## src/rtl/comp_pkt_pkg.sv

```systemverilog
// Shared definitions for the comparator triad packer: FSM encoding, packet tags,
// default packet geometry and the 48-to-16 slice selector.
package comp_pkt_pkg;

  localparam int unsigned FifoWidth = 48;
  localparam int unsigned TxWidth   = 16;

  localparam int unsigned DefNPre        = 4;
  localparam int unsigned DefNTriadWords = 9;
  localparam int unsigned DefTimeout     = 255;

  localparam logic [7:0] HdrTag = 8'hCF;
  localparam logic [7:0] TrlTag = 8'hCE;

  typedef enum logic [2:0] {
    StIdle,
    StPre,
    StHdr,
    StSeq,
    StFetch,
    StLoad,
    StSend,
    StTrl
  } pkt_state_e;

  // Slice 0 is the most significant 16 bits of the FIFO word.
  function automatic logic [TxWidth-1:0] slice_of(input logic [FifoWidth-1:0] word,
                                                  input logic [1:0] idx);
    case (idx)
      2'd0:    return word[47:32];
      2'd1:    return word[31:16];
      default: return word[15:0];
    endcase
  endfunction

endpackage

```

## src/rtl/comp_triad_packer_if.sv

```systemverilog
// FIFO-side and transmitter-side signals of the triad packer, plus its status outputs.
interface comp_triad_packer_if;
  import comp_pkt_pkg::*;

  logic                 compfifo_dav;
  logic [FifoWidth-1:0] compfifo_dout;
  logic                 en_fiforead;
  logic                 tx_ready;
  logic [TxWidth-1:0]   tx_dat;
  logic                 tx_valid;
  logic                 tx_sof;
  logic                 tx_eof;
  logic                 busy;
  logic [15:0]          pkt_count;
  logic [7:0]           underrun_count;

  modport master (
    input  compfifo_dav, compfifo_dout, tx_ready,
    output en_fiforead, tx_dat, tx_valid, tx_sof, tx_eof, busy, pkt_count, underrun_count
  );

  modport slave (
    output compfifo_dav, compfifo_dout, tx_ready,
    input  en_fiforead, tx_dat, tx_valid, tx_sof, tx_eof, busy, pkt_count, underrun_count
  );

endinterface

```

## src/rtl/comp_triad_packer.sv

```systemverilog
// Packs 48-bit comparator FIFO words into framed 16-bit GbE packets
// (preamble, header, sequence, data triads, trailer) with FIFO-starvation timeout.
module comp_triad_packer
  import comp_pkt_pkg::*;
#(
  parameter int unsigned FIBER_ID      = 0,
  parameter int unsigned N_PRE         = DefNPre,
  parameter int unsigned N_TRIAD_WORDS = DefNTriadWords,
  parameter int unsigned TIMEOUT       = DefTimeout
) (
  input logic                 fabric_clk,
  input logic                 reset,
  comp_triad_packer_if.master bus
);

  pkt_state_e           state_q, state_d;
  logic [7:0]           pre_cnt_q, pre_cnt_d;
  logic [7:0]           word_cnt_q, word_cnt_d;
  logic [1:0]           slice_q, slice_d;
  logic [7:0]           timer_q, timer_d;
  logic [FifoWidth-1:0] stage_q, stage_d;
  logic                 uflag_q, uflag_d;
  logic [15:0]          pkt_count_q, pkt_count_d;
  logic [7:0]           underrun_count_q, underrun_count_d;

  logic               tx_valid, tx_sof, tx_eof, en_fiforead;
  logic [TxWidth-1:0] tx_dat;

  always_ff @(posedge fabric_clk) begin
    if (reset) begin
      state_q          <= StIdle;
      pre_cnt_q        <= '0;
      word_cnt_q       <= '0;
      slice_q          <= '0;
      timer_q          <= '0;
      stage_q          <= '0;
      uflag_q          <= 1'b0;
      pkt_count_q      <= '0;
      underrun_count_q <= '0;
    end else begin
      state_q          <= state_d;
      pre_cnt_q        <= pre_cnt_d;
      word_cnt_q       <= word_cnt_d;
      slice_q          <= slice_d;
      timer_q          <= timer_d;
      stage_q          <= stage_d;
      uflag_q          <= uflag_d;
      pkt_count_q      <= pkt_count_d;
      underrun_count_q <= underrun_count_d;
    end
  end

  always_comb begin
    state_d          = state_q;
    pre_cnt_d        = pre_cnt_q;
    word_cnt_d       = word_cnt_q;
    slice_d          = slice_q;
    timer_d          = timer_q;
    stage_d          = stage_q;
    uflag_d          = uflag_q;
    pkt_count_d      = pkt_count_q;
    underrun_count_d = underrun_count_q;
    tx_valid         = 1'b0;
    tx_sof           = 1'b0;
    tx_eof           = 1'b0;
    tx_dat           = '0;
    en_fiforead      = 1'b0;

    unique case (state_q)
      StIdle: begin
        if (bus.compfifo_dav) begin
          state_d   = StPre;
          pre_cnt_d = '0;
        end
      end
      StPre: begin
        tx_valid = 1'b1;
        tx_sof   = (pre_cnt_q == '0);
        if (bus.tx_ready) begin
          if (pre_cnt_q == 8'(N_PRE - 1)) state_d = StHdr;
          else pre_cnt_d = pre_cnt_q + 8'd1;
        end
      end
      StHdr: begin
        tx_valid = 1'b1;
        tx_dat   = {HdrTag, 8'(FIBER_ID)};
        if (bus.tx_ready) state_d = StSeq;
      end
      StSeq: begin
        tx_valid = 1'b1;
        tx_dat   = pkt_count_q;
        if (bus.tx_ready) begin
          state_d    = StFetch;
          word_cnt_d = '0;
          timer_d    = '0;
        end
      end
      StFetch: begin
        // Once underrun, the rest of the packet is zero-filled without touching the FIFO.
        if (uflag_q) begin
          state_d = StLoad;
        end else if (bus.compfifo_dav) begin
          en_fiforead = 1'b1;
          state_d     = StLoad;
        end else if (timer_q == 8'(TIMEOUT)) begin
          uflag_d = 1'b1;
          state_d = StLoad;
        end else begin
          timer_d = timer_q + 8'd1;
        end
      end
      StLoad: begin
        stage_d    = uflag_q ? '0 : bus.compfifo_dout;
        slice_d    = '0;
        word_cnt_d = word_cnt_q + 8'd1;
        state_d    = StSend;
      end
      StSend: begin
        tx_valid = 1'b1;
        tx_dat   = slice_of(stage_q, slice_q);
        if (bus.tx_ready) begin
          if (slice_q == 2'd2) begin
            if (word_cnt_q < 8'(N_TRIAD_WORDS)) begin
              state_d = StFetch;
              timer_d = '0;
            end else begin
              state_d = StTrl;
            end
          end else begin
            slice_d = slice_q + 2'd1;
          end
        end
      end
      StTrl: begin
        tx_valid = 1'b1;
        tx_eof   = 1'b1;
        tx_dat   = {TrlTag, 7'b0, uflag_q};
        if (bus.tx_ready) begin
          pkt_count_d = pkt_count_q + 16'd1;
          if (uflag_q && underrun_count_q != 8'hFF) underrun_count_d = underrun_count_q + 8'd1;
          uflag_d = 1'b0;
          state_d = StIdle;
        end
      end
      default: state_d = StIdle;
    endcase
  end

  assign bus.tx_valid       = tx_valid;
  assign bus.tx_sof         = tx_sof;
  assign bus.tx_eof         = tx_eof;
  assign bus.tx_dat         = tx_dat;
  assign bus.en_fiforead    = en_fiforead;
  assign bus.busy           = (state_q != StIdle);
  assign bus.pkt_count      = pkt_count_q;
  assign bus.underrun_count = underrun_count_q;

endmodule

```

## src/flat_wrapper.sv

```systemverilog
// flat-port wrapper written by rule: the top's interface ports become plain ports
module comp_triad_packer_flat import comp_pkt_pkg::*;
#(
  parameter int unsigned FIBER_ID      = 0,
  parameter int unsigned N_PRE         = DefNPre,
  parameter int unsigned N_TRIAD_WORDS = DefNTriadWords,
  parameter int unsigned TIMEOUT       = DefTimeout
)
  (fabric_clk, reset, bus_compfifo_dav, bus_compfifo_dout, bus_tx_ready, bus_en_fiforead, bus_tx_dat, bus_tx_valid, bus_tx_sof, bus_tx_eof, bus_busy, bus_pkt_count, bus_underrun_count);
  comp_triad_packer_if bus_i ();
  input logic fabric_clk;
  input logic reset;
  input wire logic [$bits(bus_i.compfifo_dav)-1:0] bus_compfifo_dav;
  input wire logic [$bits(bus_i.compfifo_dout)-1:0] bus_compfifo_dout;
  input wire logic [$bits(bus_i.tx_ready)-1:0] bus_tx_ready;
  output wire logic [$bits(bus_i.en_fiforead)-1:0] bus_en_fiforead;
  output wire logic [$bits(bus_i.tx_dat)-1:0] bus_tx_dat;
  output wire logic [$bits(bus_i.tx_valid)-1:0] bus_tx_valid;
  output wire logic [$bits(bus_i.tx_sof)-1:0] bus_tx_sof;
  output wire logic [$bits(bus_i.tx_eof)-1:0] bus_tx_eof;
  output wire logic [$bits(bus_i.busy)-1:0] bus_busy;
  output wire logic [$bits(bus_i.pkt_count)-1:0] bus_pkt_count;
  output wire logic [$bits(bus_i.underrun_count)-1:0] bus_underrun_count;
  assign bus_i.compfifo_dav = bus_compfifo_dav;
  assign bus_i.compfifo_dout = bus_compfifo_dout;
  assign bus_i.tx_ready = bus_tx_ready;
  assign bus_en_fiforead = bus_i.en_fiforead;
  assign bus_tx_dat = bus_i.tx_dat;
  assign bus_tx_valid = bus_i.tx_valid;
  assign bus_tx_sof = bus_i.tx_sof;
  assign bus_tx_eof = bus_i.tx_eof;
  assign bus_busy = bus_i.busy;
  assign bus_pkt_count = bus_i.pkt_count;
  assign bus_underrun_count = bus_i.underrun_count;
  comp_triad_packer #(.FIBER_ID(FIBER_ID), .N_PRE(N_PRE), .N_TRIAD_WORDS(N_TRIAD_WORDS), .TIMEOUT(TIMEOUT)) u_core (.fabric_clk(fabric_clk), .reset(reset), .bus(bus_i));
endmodule
```

## config.mk

```make
export PLATFORM = ihp-sg13g2
export DESIGN_NAME = comp_triad_packer_flat
export DESIGN_NICKNAME = d
export VERILOG_FILES = /design/src/rtl/comp_pkt_pkg.sv /design/src/rtl/comp_triad_packer_if.sv /design/src/rtl/comp_triad_packer.sv /design/src/flat_wrapper.sv
export SDC_FILE = /design/constraint.sdc
export NUM_CORES = 1
export LEC_CHECK = 0
export ABC_AREA = 1
export CAP_MARGIN = 20
export CORE_MARGIN = 25
export CORE_UTILIZATION = 25
export DETAILED_ROUTE_END_ITERATION = 8
export DONT_BUFFER_PORTS = 1
export PLACE_DENSITY = 0.5
export SETUP_SLACK_MARGIN = 0.3
export SKIP_LAST_GASP = 1
export SYNTH_ARGS = -nofsm -noshare
export SYNTH_HDL_FRONTEND = slang
export SYNTH_SLANG_ARGS = --single-unit
```

## constraint.sdc

```tcl
create_clock -name fabric_clk -period 1.74 [get_ports fabric_clk]
set_input_delay 0.174 -clock fabric_clk [delete_from_list [all_inputs] [get_ports fabric_clk]]
set_output_delay 0.174 -clock fabric_clk [all_outputs]
set_load 0.03 [all_outputs]
```

## ihp-sg13g2_excerpts/config.mk

```make
# Excerpt of ihp-sg13g2/config.mk
# A value set with ?= is a default, which the design's own settings replace.
export DONT_USE_CELLS += \
sg13g2_lgcp_1 \
sg13g2_sighold \
sg13g2_slgcp_1 \
sg13g2_dfrbp_2
export CORE_MARGIN ?= 17.5
export PLACE_DENSITY ?= 0.65
export MIN_ROUTING_LAYER    ?= Metal2
export MAX_ROUTING_LAYER    ?= Metal5
```

## ihp-sg13g2_excerpts/tech.lef

```lef
# Excerpt of ihp-sg13g2/lef/sg13g2_tech.lef
LAYER Metal1
  TYPE ROUTING ;
  DIRECTION HORIZONTAL ;
  PITCH 0.42 ;
  WIDTH 0.16 ;
END Metal1
LAYER Metal2
  TYPE ROUTING ;
  DIRECTION VERTICAL ;
  PITCH 0.48 ;
  WIDTH 0.20 ;
END Metal2
LAYER Metal3
  TYPE ROUTING ;
  DIRECTION HORIZONTAL ;
  PITCH 0.42 ;
  WIDTH 0.20 ;
END Metal3
LAYER Metal4
  TYPE ROUTING ;
  DIRECTION VERTICAL ;
  PITCH 0.48 ;
  WIDTH 0.20 ;
END Metal4
LAYER Metal5
  TYPE ROUTING ;
  DIRECTION HORIZONTAL ;
  PITCH 0.42 ;
  WIDTH 0.20 ;
END Metal5
# Excerpt of ihp-sg13g2/lef/sg13g2_stdcell.lef
SITE CoreSite
  CLASS CORE ;
  SIZE 0.48 BY 3.78 ;
END CoreSite
```

## ihp-sg13g2_excerpts/setRC.tcl

```tcl
# Excerpt of ihp-sg13g2/setRC.tcl
# Resistance in kohm and capacitance in pF, per um of wire. Final timing uses extracted values instead.
set_layer_rc -layer Metal2 -resistance 2.53519E-03 -capacitance 1.69121E-04
set_layer_rc -layer Metal3 -resistance 1.54329E-03 -capacitance 1.82832E-04
set_layer_rc -layer Metal4 -resistance 6.31424E-04 -capacitance 1.66454E-04
set_layer_rc -layer Metal5 -resistance 6.84051E-04 -capacitance 8.57431E-05
set_wire_rc -signal -resistance 2.07259E-03 -capacitance 1.73072E-04
set_wire_rc -clock -resistance 2.48603E-03 -capacitance 1.44812E-04
```

## ihp-sg13g2_excerpts/cells.lib

```liberty
/* Parts of the Liberty data used for synthesis and timing (excerpt, values as in the source). It
   holds, for a selection of cell families, the type with the most instances after synthesis (run
   1). It also covers part of the worst setup path after layout (run 1). Some of that path's arcs
   have their delay table, in full. Other cells, attributes and tables are omitted. */
/* ihp-sg13g2/lib/sg13g2_stdcell_typ_1p20V_25C.lib */
library (sg13g2_stdcell_typ_1p20V_25C) {
  delay_model : table_lookup;
  capacitive_load_unit (1,pf);
  leakage_power_unit : "1pW";
  time_unit : "1ns";
  voltage_unit : "1V";
  nom_temperature : 25;
  nom_voltage : 1.2;
  operating_conditions (sg13g2_stdcell_typ_1p20V_25C) {
    process : 1;
    temperature : 25;
    voltage : 1.2;
  }
  lu_table_template (TIMING_DELAY_7x7ds1) {
    variable_1 : input_net_transition;
    variable_2 : total_output_net_capacitance;
  }
  cell (sg13g2_a21oi_1) {
    area : 9.072;
    cell_leakage_power : 114.477;
    pin (Y) {
      direction : "output";
      function : "!((A1*A2)+B1)";
    }
    pin (A1) {
      direction : "input";
      capacitance : 0.00301392;
    }
    pin (A2) {
      direction : "input";
      capacitance : 0.00304949;
    }
    pin (B1) {
      direction : "input";
      capacitance : 0.00287829;
    }
  }
  cell (sg13g2_buf_2) {
    area : 9.072;
    pin (X) {
      direction : "output";
      function : "A";
      timing () {
        related_pin : "A";
        timing_sense : positive_unate;
        timing_type : combinational;
        cell_rise (TIMING_DELAY_7x7ds1) {
          index_1 ("0.0186, 0.0966, 0.174, 0.3294, 0.6408, 1.263, 2.5074");
          index_2 ("0.001, 0.0468, 0.078, 0.1296, 0.216, 0.36, 0.6");
          values ( \
            "0.0560683, 0.126202, 0.169967, 0.241918, 0.362315, 0.562233, 0.895548", \
            "0.0935084, 0.164723, 0.20844, 0.280341, 0.400506, 0.601202, 0.934418", \
            "0.117733, 0.190429, 0.234213, 0.306203, 0.42641, 0.626761, 0.960431", \
            "0.152792, 0.229717, 0.272788, 0.344359, 0.46425, 0.664215, 0.997503", \
            "0.200937, 0.287749, 0.330368, 0.401223, 0.520785, 0.719891, 1.05289", \
            "0.26609, 0.368462, 0.411913, 0.48229, 0.601108, 0.800279, 1.13212", \
            "0.354724, 0.48041, 0.528316, 0.600564, 0.719995, 0.917843, 1.24889" \
          );
        }
      }
    }
    pin (A) {
      direction : "input";
      capacitance : 0.00261926;
    }
  }
  cell (sg13g2_dfrbpq_1) {
    area : 48.9888;
    cell_leakage_power : 510.516;
    pin (Q) {
      direction : "output";
      function : "IQ";
    }
    pin (CLK) {
      direction : "input";
      capacitance : 0.00276968;
    }
    pin (D) {
      direction : "input";
      capacitance : 0.00141962;
    }
    pin (RESET_B) {
      direction : "input";
      capacitance : 0.00508666;
    }
    ff (IQ,IQN) {
      clear : "RESET_B'";
      clocked_on : "CLK";
      next_state : "D";
    }
  }
  cell (sg13g2_inv_4) {
    area : 10.8864;
    pin (Y) {
      direction : "output";
      function : "!(A)";
      timing () {
        related_pin : "A";
        timing_sense : negative_unate;
        timing_type : combinational;
        cell_fall (TIMING_DELAY_7x7ds1) {
          index_1 ("0.0186, 0.0966, 0.174, 0.3294, 0.6408, 1.263, 2.5074");
          index_2 ("0.001, 0.0936, 0.156, 0.2592, 0.432, 0.72, 1.2");
          values ( \
            "0.0162646, 0.0721143, 0.106943, 0.164463, 0.260761, 0.421334, 0.688736", \
            "0.0319803, 0.117677, 0.155566, 0.214491, 0.310953, 0.471342, 0.73874", \
            "0.0399339, 0.151627, 0.196367, 0.260684, 0.359729, 0.520436, 0.787565", \
            "0.0498548, 0.202455, 0.260076, 0.338028, 0.4494, 0.616963, 0.884761", \
            "0.0632911, 0.277363, 0.355427, 0.458509, 0.59727, 0.791468, 1.07765", \
            "0.0809626, 0.381209, 0.492814, 0.63427, 0.822692, 1.06998, 1.41155", \
            "0.10351, 0.516585, 0.67809, 0.883321, 1.14304, 1.48649, 1.93155" \
          );
        }
      }
    }
    pin (A) {
      direction : "input";
      capacitance : 0.0112211;
    }
  }
  cell (sg13g2_nand2_1) {
    area : 7.2576;
    cell_leakage_power : 81.2456;
    pin (Y) {
      direction : "output";
      function : "!(A*B)";
    }
    pin (A) {
      direction : "input";
      capacitance : 0.00288593;
    }
    pin (B) {
      direction : "input";
      capacitance : 0.00297812;
    }
  }
  cell (sg13g2_nor2_1) {
    area : 7.2576;
    cell_leakage_power : 82.9235;
    pin (Y) {
      direction : "output";
      function : "!(A+B)";
    }
    pin (A) {
      direction : "input";
      capacitance : 0.00304068;
    }
    pin (B) {
      direction : "input";
      capacitance : 0.00291906;
    }
  }
  cell (sg13g2_nor2_2) {
    area : 10.8864;
    pin (Y) {
      direction : "output";
      function : "!(A+B)";
      timing () {
        related_pin : "B";
        timing_sense : negative_unate;
        timing_type : combinational;
        cell_rise (TIMING_DELAY_7x7ds1) {
          index_1 ("0.0186, 0.0966, 0.174, 0.3294, 0.6408, 1.263, 2.5074");
          index_2 ("0.001, 0.0234, 0.039, 0.0648, 0.108, 0.18, 0.3");
          values ( \
            "0.0310609, 0.0993172, 0.144975, 0.219761, 0.344584, 0.552478, 0.899323", \
            "0.0515849, 0.133242, 0.179925, 0.255235, 0.380412, 0.588677, 0.935714", \
            "0.062146, 0.161613, 0.212425, 0.289809, 0.415365, 0.623506, 0.970105", \
            "0.0767924, 0.204997, 0.266687, 0.354271, 0.486423, 0.696637, 1.04305", \
            "0.0960221, 0.26652, 0.346924, 0.456857, 0.612191, 0.839146, 1.19266", \
            "0.121341, 0.34647, 0.454533, 0.599503, 0.797765, 1.07213, 1.46405", \
            "0.153764, 0.45101, 0.594452, 0.790402, 1.05603, 1.41106, 1.90204" \
          );
        }
      }
    }
    pin (A) {
      direction : "input";
      capacitance : 0.00580332;
    }
    pin (B) {
      direction : "input";
      capacitance : 0.00560432;
    }
  }
}
```

# The excerpt's cells in the synthesized netlist (run 1)
# synth_cell_usage
lib_cell	n	area_um2
nor2_1	111	805.6
dfrbpq_1	102	4996.9
a21oi_1	86	780.2
nand2_1	73	529.8
nor2_2	3	32.7
buf_2	1	9.1
types not in the excerpt (26)	292	2612.3
all cells	668	9766.5

# Worst setup path after layout (run 1), arc by arc
# With extracted wires. A load is pins plus wire; the timer also models wire resistance, so a delay can differ from the table's value at that load.
# layout_path_start
path_type	register to register
launch_clk_at_ns	0.3036
# layout_arcs
lib_cell	pins	edges	wire_delay_in_ns	input_transition_ns	fanout	load_pF	arc_delay_ns	t_out_ns
dfrbpq_2	CLK to Q	rise to rise	0.0000	0.0317	3	0.0222	0.2069	0.5105
inv_4	A to Y	rise to fall	0.0002	0.0570	2	0.0108	0.0314	0.5421
nor2_2	B to Y	fall to rise	0.0002	0.0204	2	0.0112	0.0629	0.6051
buf_1	A to X	rise to rise	0.0001	0.0639	1	0.0076	0.0885	0.6937
buf_1	A to X	rise to rise	0.0001	0.0411	1	0.0122	0.0922	0.7861
buf_2	A to X	rise to rise	0.0003	0.0583	1	0.0089	0.0874	0.8737
buf_2	A to X	rise to rise	0.0002	0.0310	1	0.0056	0.0691	0.9429
buf_1	A to X	rise to rise	0.0001	0.0239	1	0.0040	0.0608	1.0037
buf_2	A to X	rise to rise	0.0000	0.0261	1	0.0060	0.0673	1.0710
buf_1	A to X	rise to rise	0.0001	0.0243	1	0.0101	0.0786	1.1497
buf_1	A to X	rise to rise	0.0002	0.0494	1	0.0075	0.0820	1.2320
buf_2	A to X	rise to rise	0.0001	0.0402	1	0.0061	0.0743	1.3064
buf_1	A to X	rise to rise	0.0001	0.0252	1	0.0035	0.0598	1.3662
buf_1	A to X	rise to rise	0.0000	0.0242	1	0.0072	0.0704	1.4366
buf_1	A to X	rise to rise	0.0001	0.0384	1	0.0048	0.0693	1.5061
buf_1	A to X	rise to rise	0.0000	0.0296	1	0.0043	0.0641	1.5702
buf_2	A to X	rise to rise	0.0000	0.0275	1	0.0068	0.0692	1.6395
o21ai_1	A2 to Y	rise to fall	0.0001	0.0259	1	0.0050	0.0585	1.6981
a21oi_1	A2 to Y	fall to rise	0.0000	0.0566	1	0.0026	0.0785	1.7766
# layout_capture
t_arrival_ns	1.7766
required_time_ns	1.9197
slack_ns	0.1431

==> results of run 1 <==
[what timing repair did]
action                     CTS  global route
setup buffers               43            38
pin swaps                   17            33
resized for setup           72            46
hold endpoints to repair    56            31
setup endpoints to repair   78            42
[placed cells by master, fill, tap and decap left out, types with 3 or more instances in the layout]
cell type,count
a21oi_1,78
buf_16,17
nor2_2,13
a21o_2,3
nor4_1,4
nor2b_1,4
a21oi_2,8
a22oi_1,12
buf_1,97
nor3_1,75
buf_4,11
nand3_1,15
nand2_1,63
o21ai_1,34
nor3_2,11
nor2_1,101
dfrbpq_2,11
and3_1,3
nand2_2,13
buf_8,17
dlygate4sd3_1,23
nand4_1,5
dfrbpq_1,91
inv_1,62
nor2b_2,7
buf_2,18
a21o_1,5
a221oi_1,3
inv_4,5
tiehi,102
[metrics by stage]
step | total power, µW | hold WS [ns] | cell area, µm² | util
finish | 6300 | 0.00460 | 13000 | 0.344
global route | 6510 | 0.00207 | 13000 | 0.344
CTS | 6170 | -0.0494 | 12200 | 0.321
detailed placement | 3890 | 0.279 | 10700 | 0.281
global placement | 3890 | 0.271 | 10700 | 0.281
floorplan | 3780 | 0.259 | 10500 | -
[worst max-delay path, cell delays in order, from the launching register on]
cell and delay, ns:
dfrbpq_2 0.21, inv_4 0.03, nor2_2 0.06, buf_1 0.09, buf_1 0.09, buf_2 0.09
buf_2 0.07, buf_1 0.06, buf_2 0.07, buf_1 0.08, buf_1 0.08, buf_2 0.07
buf_1 0.06, buf_1 0.07, buf_1 0.07, buf_1 0.06, buf_2 0.07, o21ai_1 0.06
a21oi_1 0.08
[layout make-up]
type | count | area (µm²) | area share
tie cells | 102 | 740 | 0.0567
clock buffers | 22 | 786 | 0.0602
multi-input cells | 470 | 4310 | 0.330
repair buffers | 161 | 1790 | 0.137
inverters | 59 | 352 | 0.0270
clock inverters | 10 | 54.4 | 0.00417
flip-flops and latches | 102 | 5020 | 0.384
[final timing paths]
check	endpoint	cells past startpoint	startpoint	slack (ns)
worst max-delay path	u_core.slice_q[1]$_SDFFE_PP0P_	18	u_core.slice_q[0]$_SDFFE_PP0P_	0.14
worst min-delay path	u_core.stage_q[15]$_SDFFE_PP0P_	2	bus_compfifo_dout[15]	0.005
worst max register to register	u_core.slice_q[1]$_SDFFE_PP0P_	18	u_core.slice_q[0]$_SDFFE_PP0P_	0.14
worst min register to register	u_core.word_cnt_q[7]$_SDFFE_PP0P_	1	u_core.word_cnt_q[7]$_SDFFE_PP0P_	0.29
[kinds of logic after synthesis]
logic type	synth area share
simple gates	0.276
other cells	0.000743
buf+inv	0.0673
compound gates	0.140
xor+xnor	0.00446
flops	0.512
[metal layers]
metal   part of all wire  vias to the layer above  global-route usage  wire length, µm
Metal5           0.00020                        -                   0                5
Metal1                 -                     2720                   -                -
Metal2              0.54                     2391               0.135            13800
Metal3              0.42                      114              0.0815            10700
Metal4             0.038                        2            0.000633              962
[registers in the layout, summed over array words and instances, names as in the netlist]
name	flops
u_core.stage_q	48
u_core.slice_q	2
u_core.word_cnt_q	8
u_core.bus.pkt_count	16
u_core.state_q	3
u_core.timer_q	8
u_core.uflag_q	1
u_core.pre_cnt_q	8
u_core.bus.underrun_count	8
[power by group through the flow]
stage / sequential, µW / clock (µW) / combinational [µW]
after global routing: 3310 / 2320 / 884
after floorplan: 3320 / 0 / 456
after detailed placement: 3340 / 0 / 548
after global placement: 3340 / 0 / 551
final: 3310 / 2180 / 811
after CTS: 3310 / 2220 / 635
==> summary.txt, run 1 <==
GRT
  • Total GRT Usage: 0.0529
  • Largest net degree at the start of global routing: 82
  • GRT overflow: 0
  • Vias in the first global route: 4997
  • First-pass GRT wire length: 35900 µm
  • Initial antenna violation count: 0

Floorplan
  • Row count: 51
  • Tap Cells: 0
  • Area of the core: 37900 µm²
  • # IOs: 97
  • Starting Density: 0.257
  • DIE WIDTH: 248 µm
  • Die H: 248 µm
  • Die ar.: 61300 µm²

Finish
  • Synth-to-Final Area Change: 33.6%
  • Final antenna diode count: 0
  • Share of cells above drive strength 1: 0.151
  • Nets: 965
  • Fill count: 2509
  • Final Instance Count excl. Fillers: 926

Timing
  • Endpoints failing setup: 0
  • Minimum clock period after layout: 1.60 ns
  • Final Cycle Share: 0.918
  • RSZ-0062 raised after global routing: yes
  • Fin. Hold Viols: 0
  • Max-fanout violation count: 5
  • Pin slew with the least headroom to its limit: 0.704 ns
  • Worst setup margin: 0.143 ns
  • Max_slew headroom: 0.719
  • Fmax: 626 MHz
  • Final TNS setup: 0 ns
  • Pins Over Slew Limit: 0
  • Post-Route Skew: 0.00347 ns

Detailed routing
  • Initial DRC count: 229
  • Pre-antenna DRT Iters: 4
  • Per-cell routed wire length: 27.5 µm
  • Final wirelength: 25500 µm
  • Via count: 5227
  • Vias per cell: 5.64
  • DRT antenna net count: 0
  • Drt drc: 0

Logic synthesis
  • Post-synth top area share: 0.512
  • Post-synth top cells: 111 x nor2_1, 102 x dfrbpq_1, 86 x a21oi_1
  • Ys flop type: dfrbpq_1
  • Syn avg cell area: 14.6 µm²
  • Library cells used by synthesis: 32
  • Yosys reg bits: 102
  • Area leader, netlist: dfrbpq_1
  • Post-Syn Area: 9770 µm²
  • Part of the Yosys area used for sequential elements: 0.512
  • Synthesized instance count: 668
  • Main area contributors after synthesis: dfrbpq_1 51%, nor2_1 8.2%, a21oi_1 8.0%, nor3_1 7.5%, nand2_1 5.4%
  • Count leader, synth: nor2_1
  • Ys Warns: 1

CTS
  • Worst-Skew Late Latency: 0.30 ns
  • Clk root buf: buf_8
  • CTS tree: built
  • Clock transition at path regs: 0.03 ns
  • Clock buffer count from CTS: 17
  • CTS sink cnt: 102
  • Max H-tree Level: 4
  • Max Root-Sink Buffers: 2

Hold path
  • Hold WC Path Type: in -> reg

Placement
  • Worst slack at placement: 0.120 ns
  • PortBufs: 0
  • Hpwl dp: 18500 µm
  • Placed cell count: 790
  • Gpl congestion: 0.511

Power and ir drop
  • IR drop worst, VDD: 11900 µV
  • Seq pwr share: 0.526
  • Sw Share: 0.204
  • Lkg Pwr: 1.61 µW
  • Share of power burned in combinational logic: 0.129
  • Int Power: 5010 µW
  • Clock power share: 0.346
  • Pwr/cell area: 483 nW/µm²
  • Net Switching: 1280 µW

Worst setup path
  • Worst Path Max Fanout: 3
  • CP Data Required Time: 1.92 ns
  • Crit start category: flop
  • Crit path DAT: 1.78 ns
  • CP endpoint kind: flop
  • Critical path type: reg -> reg

Flow run
  • Max Cap Violations: 0

Status
  • Violated checks: fanout limit
  • Status: finished with violations
Power figures use the tool's default switching activity.
==> run 2: changes to the inputs <==
CORE_MARGIN = 20   (was 25)
SETUP_SLACK_MARGIN = 0.15   (was 0.3)
clock period = 2 ns   (was 1.74 ns; I/O delays follow)
==> run 2 against run 1 <==
Effect of this change:
- the flow finishes with violations (hold timing, fanout limit)
- sequential share of layout area rose by 4.9 points
- die area fell by 7.9%
- clock skew rose by 0.0032 ns
- utilization fell by 4.1 points
- first-iteration DRC count fell by 8.7%
- largest cell class unchanged
- largest power group unchanged
==> summary.txt, run 2 (synthesized netlist as in run 1, its figures left out) <==
Worst setup path
  • Worst Path Max Fanout: 8 (+5)
  • Crit path DAT: 1.52 ns (-0.26 ns)
  • Critical path type: reg -> out
  • CP endpoint kind: primary output
  • CP Data Required Time: 1.80 ns (-0.12 ns)
  • Crit Reg-Reg Startpoint: u_core.state_q[0]$_SDFFE_PP0P_
  • Crit start category: flop
  • CP Launch Point: u_core.state_q[2]$_SDFFE_PP0P_

Detailed routing
  • Final wirelength: 23100 µm (-9.1%)
  • DRT antenna net count: 0 (unchanged)
  • Initial DRC count: 209 (-8.7%)
  • Drt drc: 0 (unchanged)
  • Vias per cell: 5.77 (+2.2%)
  • Pre-antenna DRT Iters: 6 (+2)
  • Via count: 4795 (-8.3%)
  • Per-cell routed wire length: 27.9 µm (+1.3%)

Placement
  • Placed cell count: 785 (-0.63%)
  • Gpl congestion: 0.516 (+0.80%)
  • Hpwl dp: 18100 µm (-2.2%)
  • Worst slack at placement: 0.249 ns (+0.130 ns)
  • PortBufs: 0 (unchanged)

Finish
  • Nets: 875 (-9.3%)
  • Share of cells above drive strength 1: 0.0529 (-0.0982)
  • Final Instance Count excl. Fillers: 831 (-10%)
  • Largest Register: u_core.stage_q
  • Synth-to-Final Area Change: 18.1%
  • Area of the multi-input gates: 4110 µm² (-4.6%)
  • Final antenna diode count: 0 (unchanged)
  • Most frequent cells in the layout: 111 x nor2_1, 102 x tiehi, 100 x dfrbpq_1
  • Fill count: 2632 (+4.9%)
  • Most common cell after layout, fill and taps aside: nor2_1
  • Largest register FFs: 48 (unchanged)
  • Sequential Area: 5000 µm² (-0.33%)

Timing
  • Fin. Hold Viols: 49 (+49)
  • Final TNS setup: 0 ns (unchanged)
  • Fmax: 583 MHz
  • Min Hold Slack: -0.0278 ns (-0.0324 ns)
  • Max-fanout violation count: 1 (-4)
  • Pin slew with the least headroom to its limit: 0.472 ns (-0.232 ns)
  • Endpoints failing setup: 0 (unchanged)
  • RSZ-0062 raised after global routing: yes
  • Worst setup margin: 0.285 ns (+0.142 ns)
  • Max_slew headroom: 0.812 (+0.0925)
  • Post-Route Skew: 0.00669 ns (+0.00322 ns)
  • Minimum clock period after layout: 1.72 ns
  • Final Cycle Share: 0.858
  • Pins Over Slew Limit: 0 (unchanged)

GRT
  • GRT overflow: 0 (unchanged)
  • Initial antenna violation count: 0 (unchanged)
  • Largest net degree at the start of global routing: 57 (-30%)
  • Total GRT Usage: 0.0546 (+0.00164)
  • Vias in the first global route: 4742 (-5.1%)
  • First-pass GRT wire length: 34200 µm (-4.8%)

CTS
  • Clock transition at path regs: 0.03 ns (about the same)
  • Max H-tree Level: 4 (unchanged)
  • Max Root-Sink Buffers: 2 (unchanged)
  • CTS tree: built
  • Clock buffer count from CTS: 17 (unchanged)
  • Worst-Skew Late Latency: 0.30 ns (about the same)
  • CTS sink cnt: 102 (unchanged)
  • Clk root buf: buf_8

Floorplan
  • Row count: 51 (unchanged)
  • Die H: 238 µm (-4.0%)
  • # IOs: 97 (unchanged)
  • Area of the core: 38000 µm² (+0.24%)
  • DIE WIDTH: 238 µm (-4.0%)
  • Die ar.: 56500 µm² (-7.9%)
  • Tap Cells: 0 (unchanged)
  • Starting Density: 0.257 (-0.000626)

Power and ir drop
  • Pwr/cell area: 450 nW/µm² (-6.8%)
  • Lkg Pwr: 1.68 µW (+4.0%)
  • IR drop worst, VDD: 17600 µV (+48%)

Hold path
  • Hold_sp: reset
  • Hold WC Path Type: in -> reg

Flow run
  • Max Cap Violations: 0 (unchanged)

Status
  • Violated checks: hold timing, fanout limit
  • Status: finished with violations
## run 2: changes by cell type in the layout (fill, tap and decap cells not counted), moves of 8 or more
cell | before | now
a21oi_1 | 78 | 86
buf_8 | 17 | 1
buf_4 | 11 | 2
buf_1 | 97 | 60
dfrbpq_1 | 91 | 100
nand2_1 | 63 | 73
dlygate4sd3_1 | 23 | 2
dfrbpq_2 | 11 | 2
a21oi_2 | 8 | 0
nor2_1 | 101 | 111
buf_2 | 18 | 7
nor2_2 | 13 | 3
nand2_2 | 13 | 3
## run 2: power breakdown
part | internal, µW | total, µW | switching [µW]
Combinational | 112 | 458 | 345
Clock | 1210 | 1850 | 634
Sequential | 2850 | 2880 | 37.1
## run 2: worst paths after layout
check        cells past startpoint  slack, ns                                    end
max reg2reg                     10       0.31  u_core.bus.pkt_count[15]$_SDFFE_PP0P_
min reg2reg                      2       0.28         u_core.timer_q[4]$_SDFFE_PP0P_
max                              8       0.28                          bus_tx_dat[2]
min                              1      -0.03        u_core.stage_q[11]$_SDFFE_PP0P_
## run 2: critical path, stage by stage, from the launching register on
cell and delay [ns]:
dfrbpq_1 0.26, inv_2 0.07, nor2_1 0.09, nand2_1 0.08
buf_1 0.16, buf_2 0.17, a21o_1 0.16, o21ai_1 0.07
buf_2 0.16
## run 2: routing by layer
metal   share of wire  vias to the layer above  GRT usage  wire, µm
Metal5              0                        -          0         0
Metal4          0.027                        0   0.000840       628
Metal3           0.43                       72     0.0843      9970
Metal2           0.54                     2186      0.139     12500
Metal1              -                     2537          -         -
## run 2: area by class of cell
| type | instances | area share |
|---|---|---|
| flip-flops and latches | 102 | 0.433 |
| multi-input cells | 470 | 0.356 |
| clock buffers | 17 | 0.0649 |
| tie cells | 102 | 0.0642 |
| repair buffers | 71 | 0.0486 |
| inverters | 59 | 0.0280 |
| clock inverters | 10 | 0.00472 |
## run 2: what timing repair did
item	CTS	global route
setup buffers	0	13
setup endpoints to repair	0	17
resized for setup	0	7
hold buffers	2	0
hold endpoints to repair	26	0
## run 2: through the flow
step | cell area, µm² | hold slack [ns] | utilization | power, µW
2_1_floorplan | 10500 | 0.259 | - | 3290
3_3_place_gp | 10600 | 0.275 | 0.278 | 3360
3_5_place_dp | 10600 | 0.274 | 0.278 | 3360
4_1_cts | 11400 | 0.00194 | 0.300 | 5230
5_1_grt | 11500 | 0.00194 | 0.303 | 5370
6_report | 11500 | -0.0278 | 0.303 | 5190
==> run 3: changes to the inputs <==
--- a/config.mk
+++ b/config.mk
@@ -10,6 +10,6 @@
 export CORE_MARGIN = 20
-export CORE_UTILIZATION = 25
+export CORE_UTILIZATION = 45
 export DETAILED_ROUTE_END_ITERATION = 8
 export DONT_BUFFER_PORTS = 1
-export PLACE_DENSITY = 0.5
+export PLACE_DENSITY = 0.73
 export SETUP_SLACK_MARGIN = 0.15
--- a/constraint.sdc
+++ b/constraint.sdc
@@ -3,2 +3,2 @@
 set_output_delay 0.2 -clock fabric_clk [all_outputs]
-set_load 0.03 [all_outputs]
+set_load 0.02 [all_outputs]
==> run 3 against run 2 <==
Effect of this change:
- the run ends with fanout limit unresolved
- routed wire length decreased by 5.2%
- sequential power is essentially flat
- power down 0.80%
- hold slack gained 0.057 ns
- critical path depth fell by 3
- sequential share of layout area rose by 0.17 points
- global-route usage is 2.6 points higher
- worst setup slack better by 0.014 ns
- register-to-register slack improved by 0.04 ns
- largest cell class unchanged
- highest routed layer unchanged
==> summary.txt, run 3 (synthesized netlist as in run 1, its figures left out) <==
Timing
  • Final Cycle Share: 0.851 (-0.00694)
  • Pin slew with the least headroom to its limit: 0.345 ns (-0.127 ns)
  • Fin. Hold Viols: 0 (-100%)
  • Endpoints failing setup: 0 (unchanged)
  • Pins Over Slew Limit: 0 (unchanged)
  • Min Hold Slack: 0.0293 ns (+0.0571 ns)
  • Final TNS setup: 0 ns (unchanged)
  • Post-Route Skew: 0.0161 ns (+0.00944 ns)
  • Minimum clock period after layout: 1.70 ns (-0.0139 ns)
  • RSZ-0062 raised after global routing: yes
  • Max_slew headroom: 0.863 (+0.0508)
  • Max-fanout violation count: 1 (unchanged)
  • Fmax: 588 MHz (+0.82%)

CTS
  • Clock buffer count from CTS: 17 (unchanged)
  • Clk root buf: buf_8
  • Worst-Skew Late Latency: 0.30 ns (about the same)
  • Max H-tree Level: 4 (unchanged)
  • Clock transition at path regs: 0.03 ns (about the same)
  • Max Root-Sink Buffers: 2 (unchanged)
  • CTS tree: built
  • CTS sink cnt: 102 (unchanged)

Worst setup path
  • CP Launch Point: u_core.state_q[1]$_SDFFE_PP0P_
  • R2r setup slk: 0.35 ns (+0.04 ns)
  • Critical path type: reg -> out
  • CP endpoint: bus_tx_dat[12]
  • Crit Reg-Reg Startpoint: u_core.timer_q[0]$_SDFFE_PP0P_
  • Slowest cell delay on critical path: 0.33 ns (+0.07 ns)
  • CP endpoint kind: primary output
  • Crit path DAT: 1.50 ns (-0.02 ns)
  • Worst path cell trace: nand2_2 -> nor2_1 -> buf_2 -> inv_1 -> o21ai_1
  • CP max stage cell: o21ai_1
  • Reg2reg end: u_core.timer_q[0]$_SDFFE_PP0P_
  • Register-to-Register Path Depth: 13 (+3)
  • Crit start category: flop
  • Worst Path Max Fanout: 8 (unchanged)
  • CP Data Required Time: 1.80 ns (about the same)

Floorplan
  • Die H: 187 µm (-21%)
  • DIE WIDTH: 187 µm (-21%)
  • Starting Density: 0.463 (+0.206)
  • Tap Cells: 0 (unchanged)
  • Area of the core: 21100 µm² (-45%)
  • # IOs: 97 (unchanged)
  • Die ar.: 35100 µm² (-38%)
  • Row count: 38 (-25%)

Status
  • Status: finished with violations
  • Violated checks: fanout limit

Detailed routing
  • Drt drc: 0 (unchanged)
  • Final wirelength: 21900 µm (-5.2%)
  • Vias per cell: 6.02 (+4.3%)
  • Pre-antenna DRT Iters: 4 (-2)
  • Per-cell routed wire length: 26.8 µm (-3.9%)
  • Initial DRC count: 323 (+55%)
  • Via count: 4934 (+2.9%)
  • DRT antenna net count: 0 (unchanged)

Hold path
  • Hold WC Path Type: in -> reg

GRT
  • First-pass GRT wire length: 32200 µm (-5.9%)
  • Initial antenna violation count: 0 (unchanged)
  • GRT overflow: 0 (unchanged)
  • Vias in the first global route: 4683 (-1.2%)
  • Largest net degree at the start of global routing: 21 (-63%)
  • Total GRT Usage: 0.0809 (+0.0263)

Finish
  • Largest Register: u_core.stage_q
  • Fill count: 1184 (-55%)
  • Synth-to-Final Area Change: 17.6%
  • Most common cell after layout, fill and taps aside: nor2_1
  • Final antenna diode count: 0 (unchanged)
  • Largest register FFs: 48 (unchanged)
  • Nets: 864 (-1.3%)
  • Share of cells above drive strength 1: 0.0439 (-0.00905)
  • Most frequent cells in the layout: 109 x nor2_1, 102 x dfrbpq_1, 102 x tiehi

Power and ir drop
  • Pwr/cell area: 448 nW/µm² (-0.34%)
  • IR drop worst, VDD: 5760 µV (-67%)
  • Lkg Pwr: 0.650 µW (-61%)

Placement
  • Hpwl dp: 16100 µm (-11%)
  • PortBufs: 0 (unchanged)
  • Gpl congestion: 0.544 (+5.6%)

Flow run
  • Max Cap Violations: 0 (unchanged)
[run 3: cell types whose count changed in the layout (fill, tap and decap cells not counted), sizes merged]
cell / previous run / this run
buf: 86 / 70
dlygate4sd3: 2 / 7
[run 3: how the worst min path moves through the flow]
stage,startpoint,end,slack [ns],depth (start not counted)
6_report,bus_compfifo_dout[42],u_core.stage_q[42]$_SDFFE_PP0P_,0.03,2
3_3_place_gp,u_core.timer_q[6]$_SDFFE_PP0P_,u_core.timer_q[6]$_SDFFE_PP0P_,0.27,2
2_1_floorplan,u_core.word_cnt_q[7]$_SDFFE_PP0P_,u_core.word_cnt_q[7]$_SDFFE_PP0P_,0.26,1
5_1_grt,bus_compfifo_dout[8],u_core.stage_q[8]$_SDFFE_PP0P_,0.009,2
4_1_cts,bus_compfifo_dout[34],u_core.stage_q[34]$_SDFFE_PP0P_,0.02,2
3_5_place_dp,u_core.timer_q[6]$_SDFFE_PP0P_,u_core.timer_q[6]$_SDFFE_PP0P_,0.28,2
[run 3: metal layers]
| metal | up-vias | track usage | routed length [µm] |
|---|---|---|---|
| Metal3 | 158 | 0.118 | 8990 |
| Metal4 | 0 | 0.00101 | 853 |
| Metal1 | 2513 | - | - |
| Metal5 | - | 0 | 0 |
| Metal2 | 2263 | 0.216 | 12100 |
[run 3: repair_timing]
item / CTS / global route
endpoints found under the hold margin: 17 / 1
setup buffers: 0 / 3
setup endpoints to repair: 0 / 13
gates resized for setup: 0 / 5
hold buffers: 6 / 1
[run 3: report_power, final]
group / switching, µW / internal (µW)
logic: 323 / 111
clock network: 618 / 1210
registers: 38.7 / 2850
[run 3: final cells by class]
class                   instances  area (µm²)  area share
clock buffers                  17         749      0.0652
tie cells                     102         740      0.0644
inverters                      59         323      0.0281
repair buffers                 60         503      0.0438
clock inverters                10        54.4     0.00474
multi-input cells             470        4120       0.359
flip-flops and latches        102        5000       0.435
[run 3: worst max-delay path, delay by kind of cell, from the launching register on]
kind | cells | cell delay [ns]
AND/OR/NAND/NOR | 2 | 0.26
AO/OA/AOI/OAI | 1 | 0.33
flip-flops | 1 | 0.27
buffers and inverters | 2 | 0.34
[run 3: stage by stage]
step                 util  power, µW  instances  setup slack (ns)  instance area, µm²
global route        0.544       5300        820             0.147               11500
finish              0.544       5150        820             0.299               11500
detailed placement  0.495       3300        772             0.309               10400
floorplan               -       3260        769             0.486               10500
CTS                 0.538       5160        805             0.171               11400
global placement    0.495       3290        772             0.413               10400
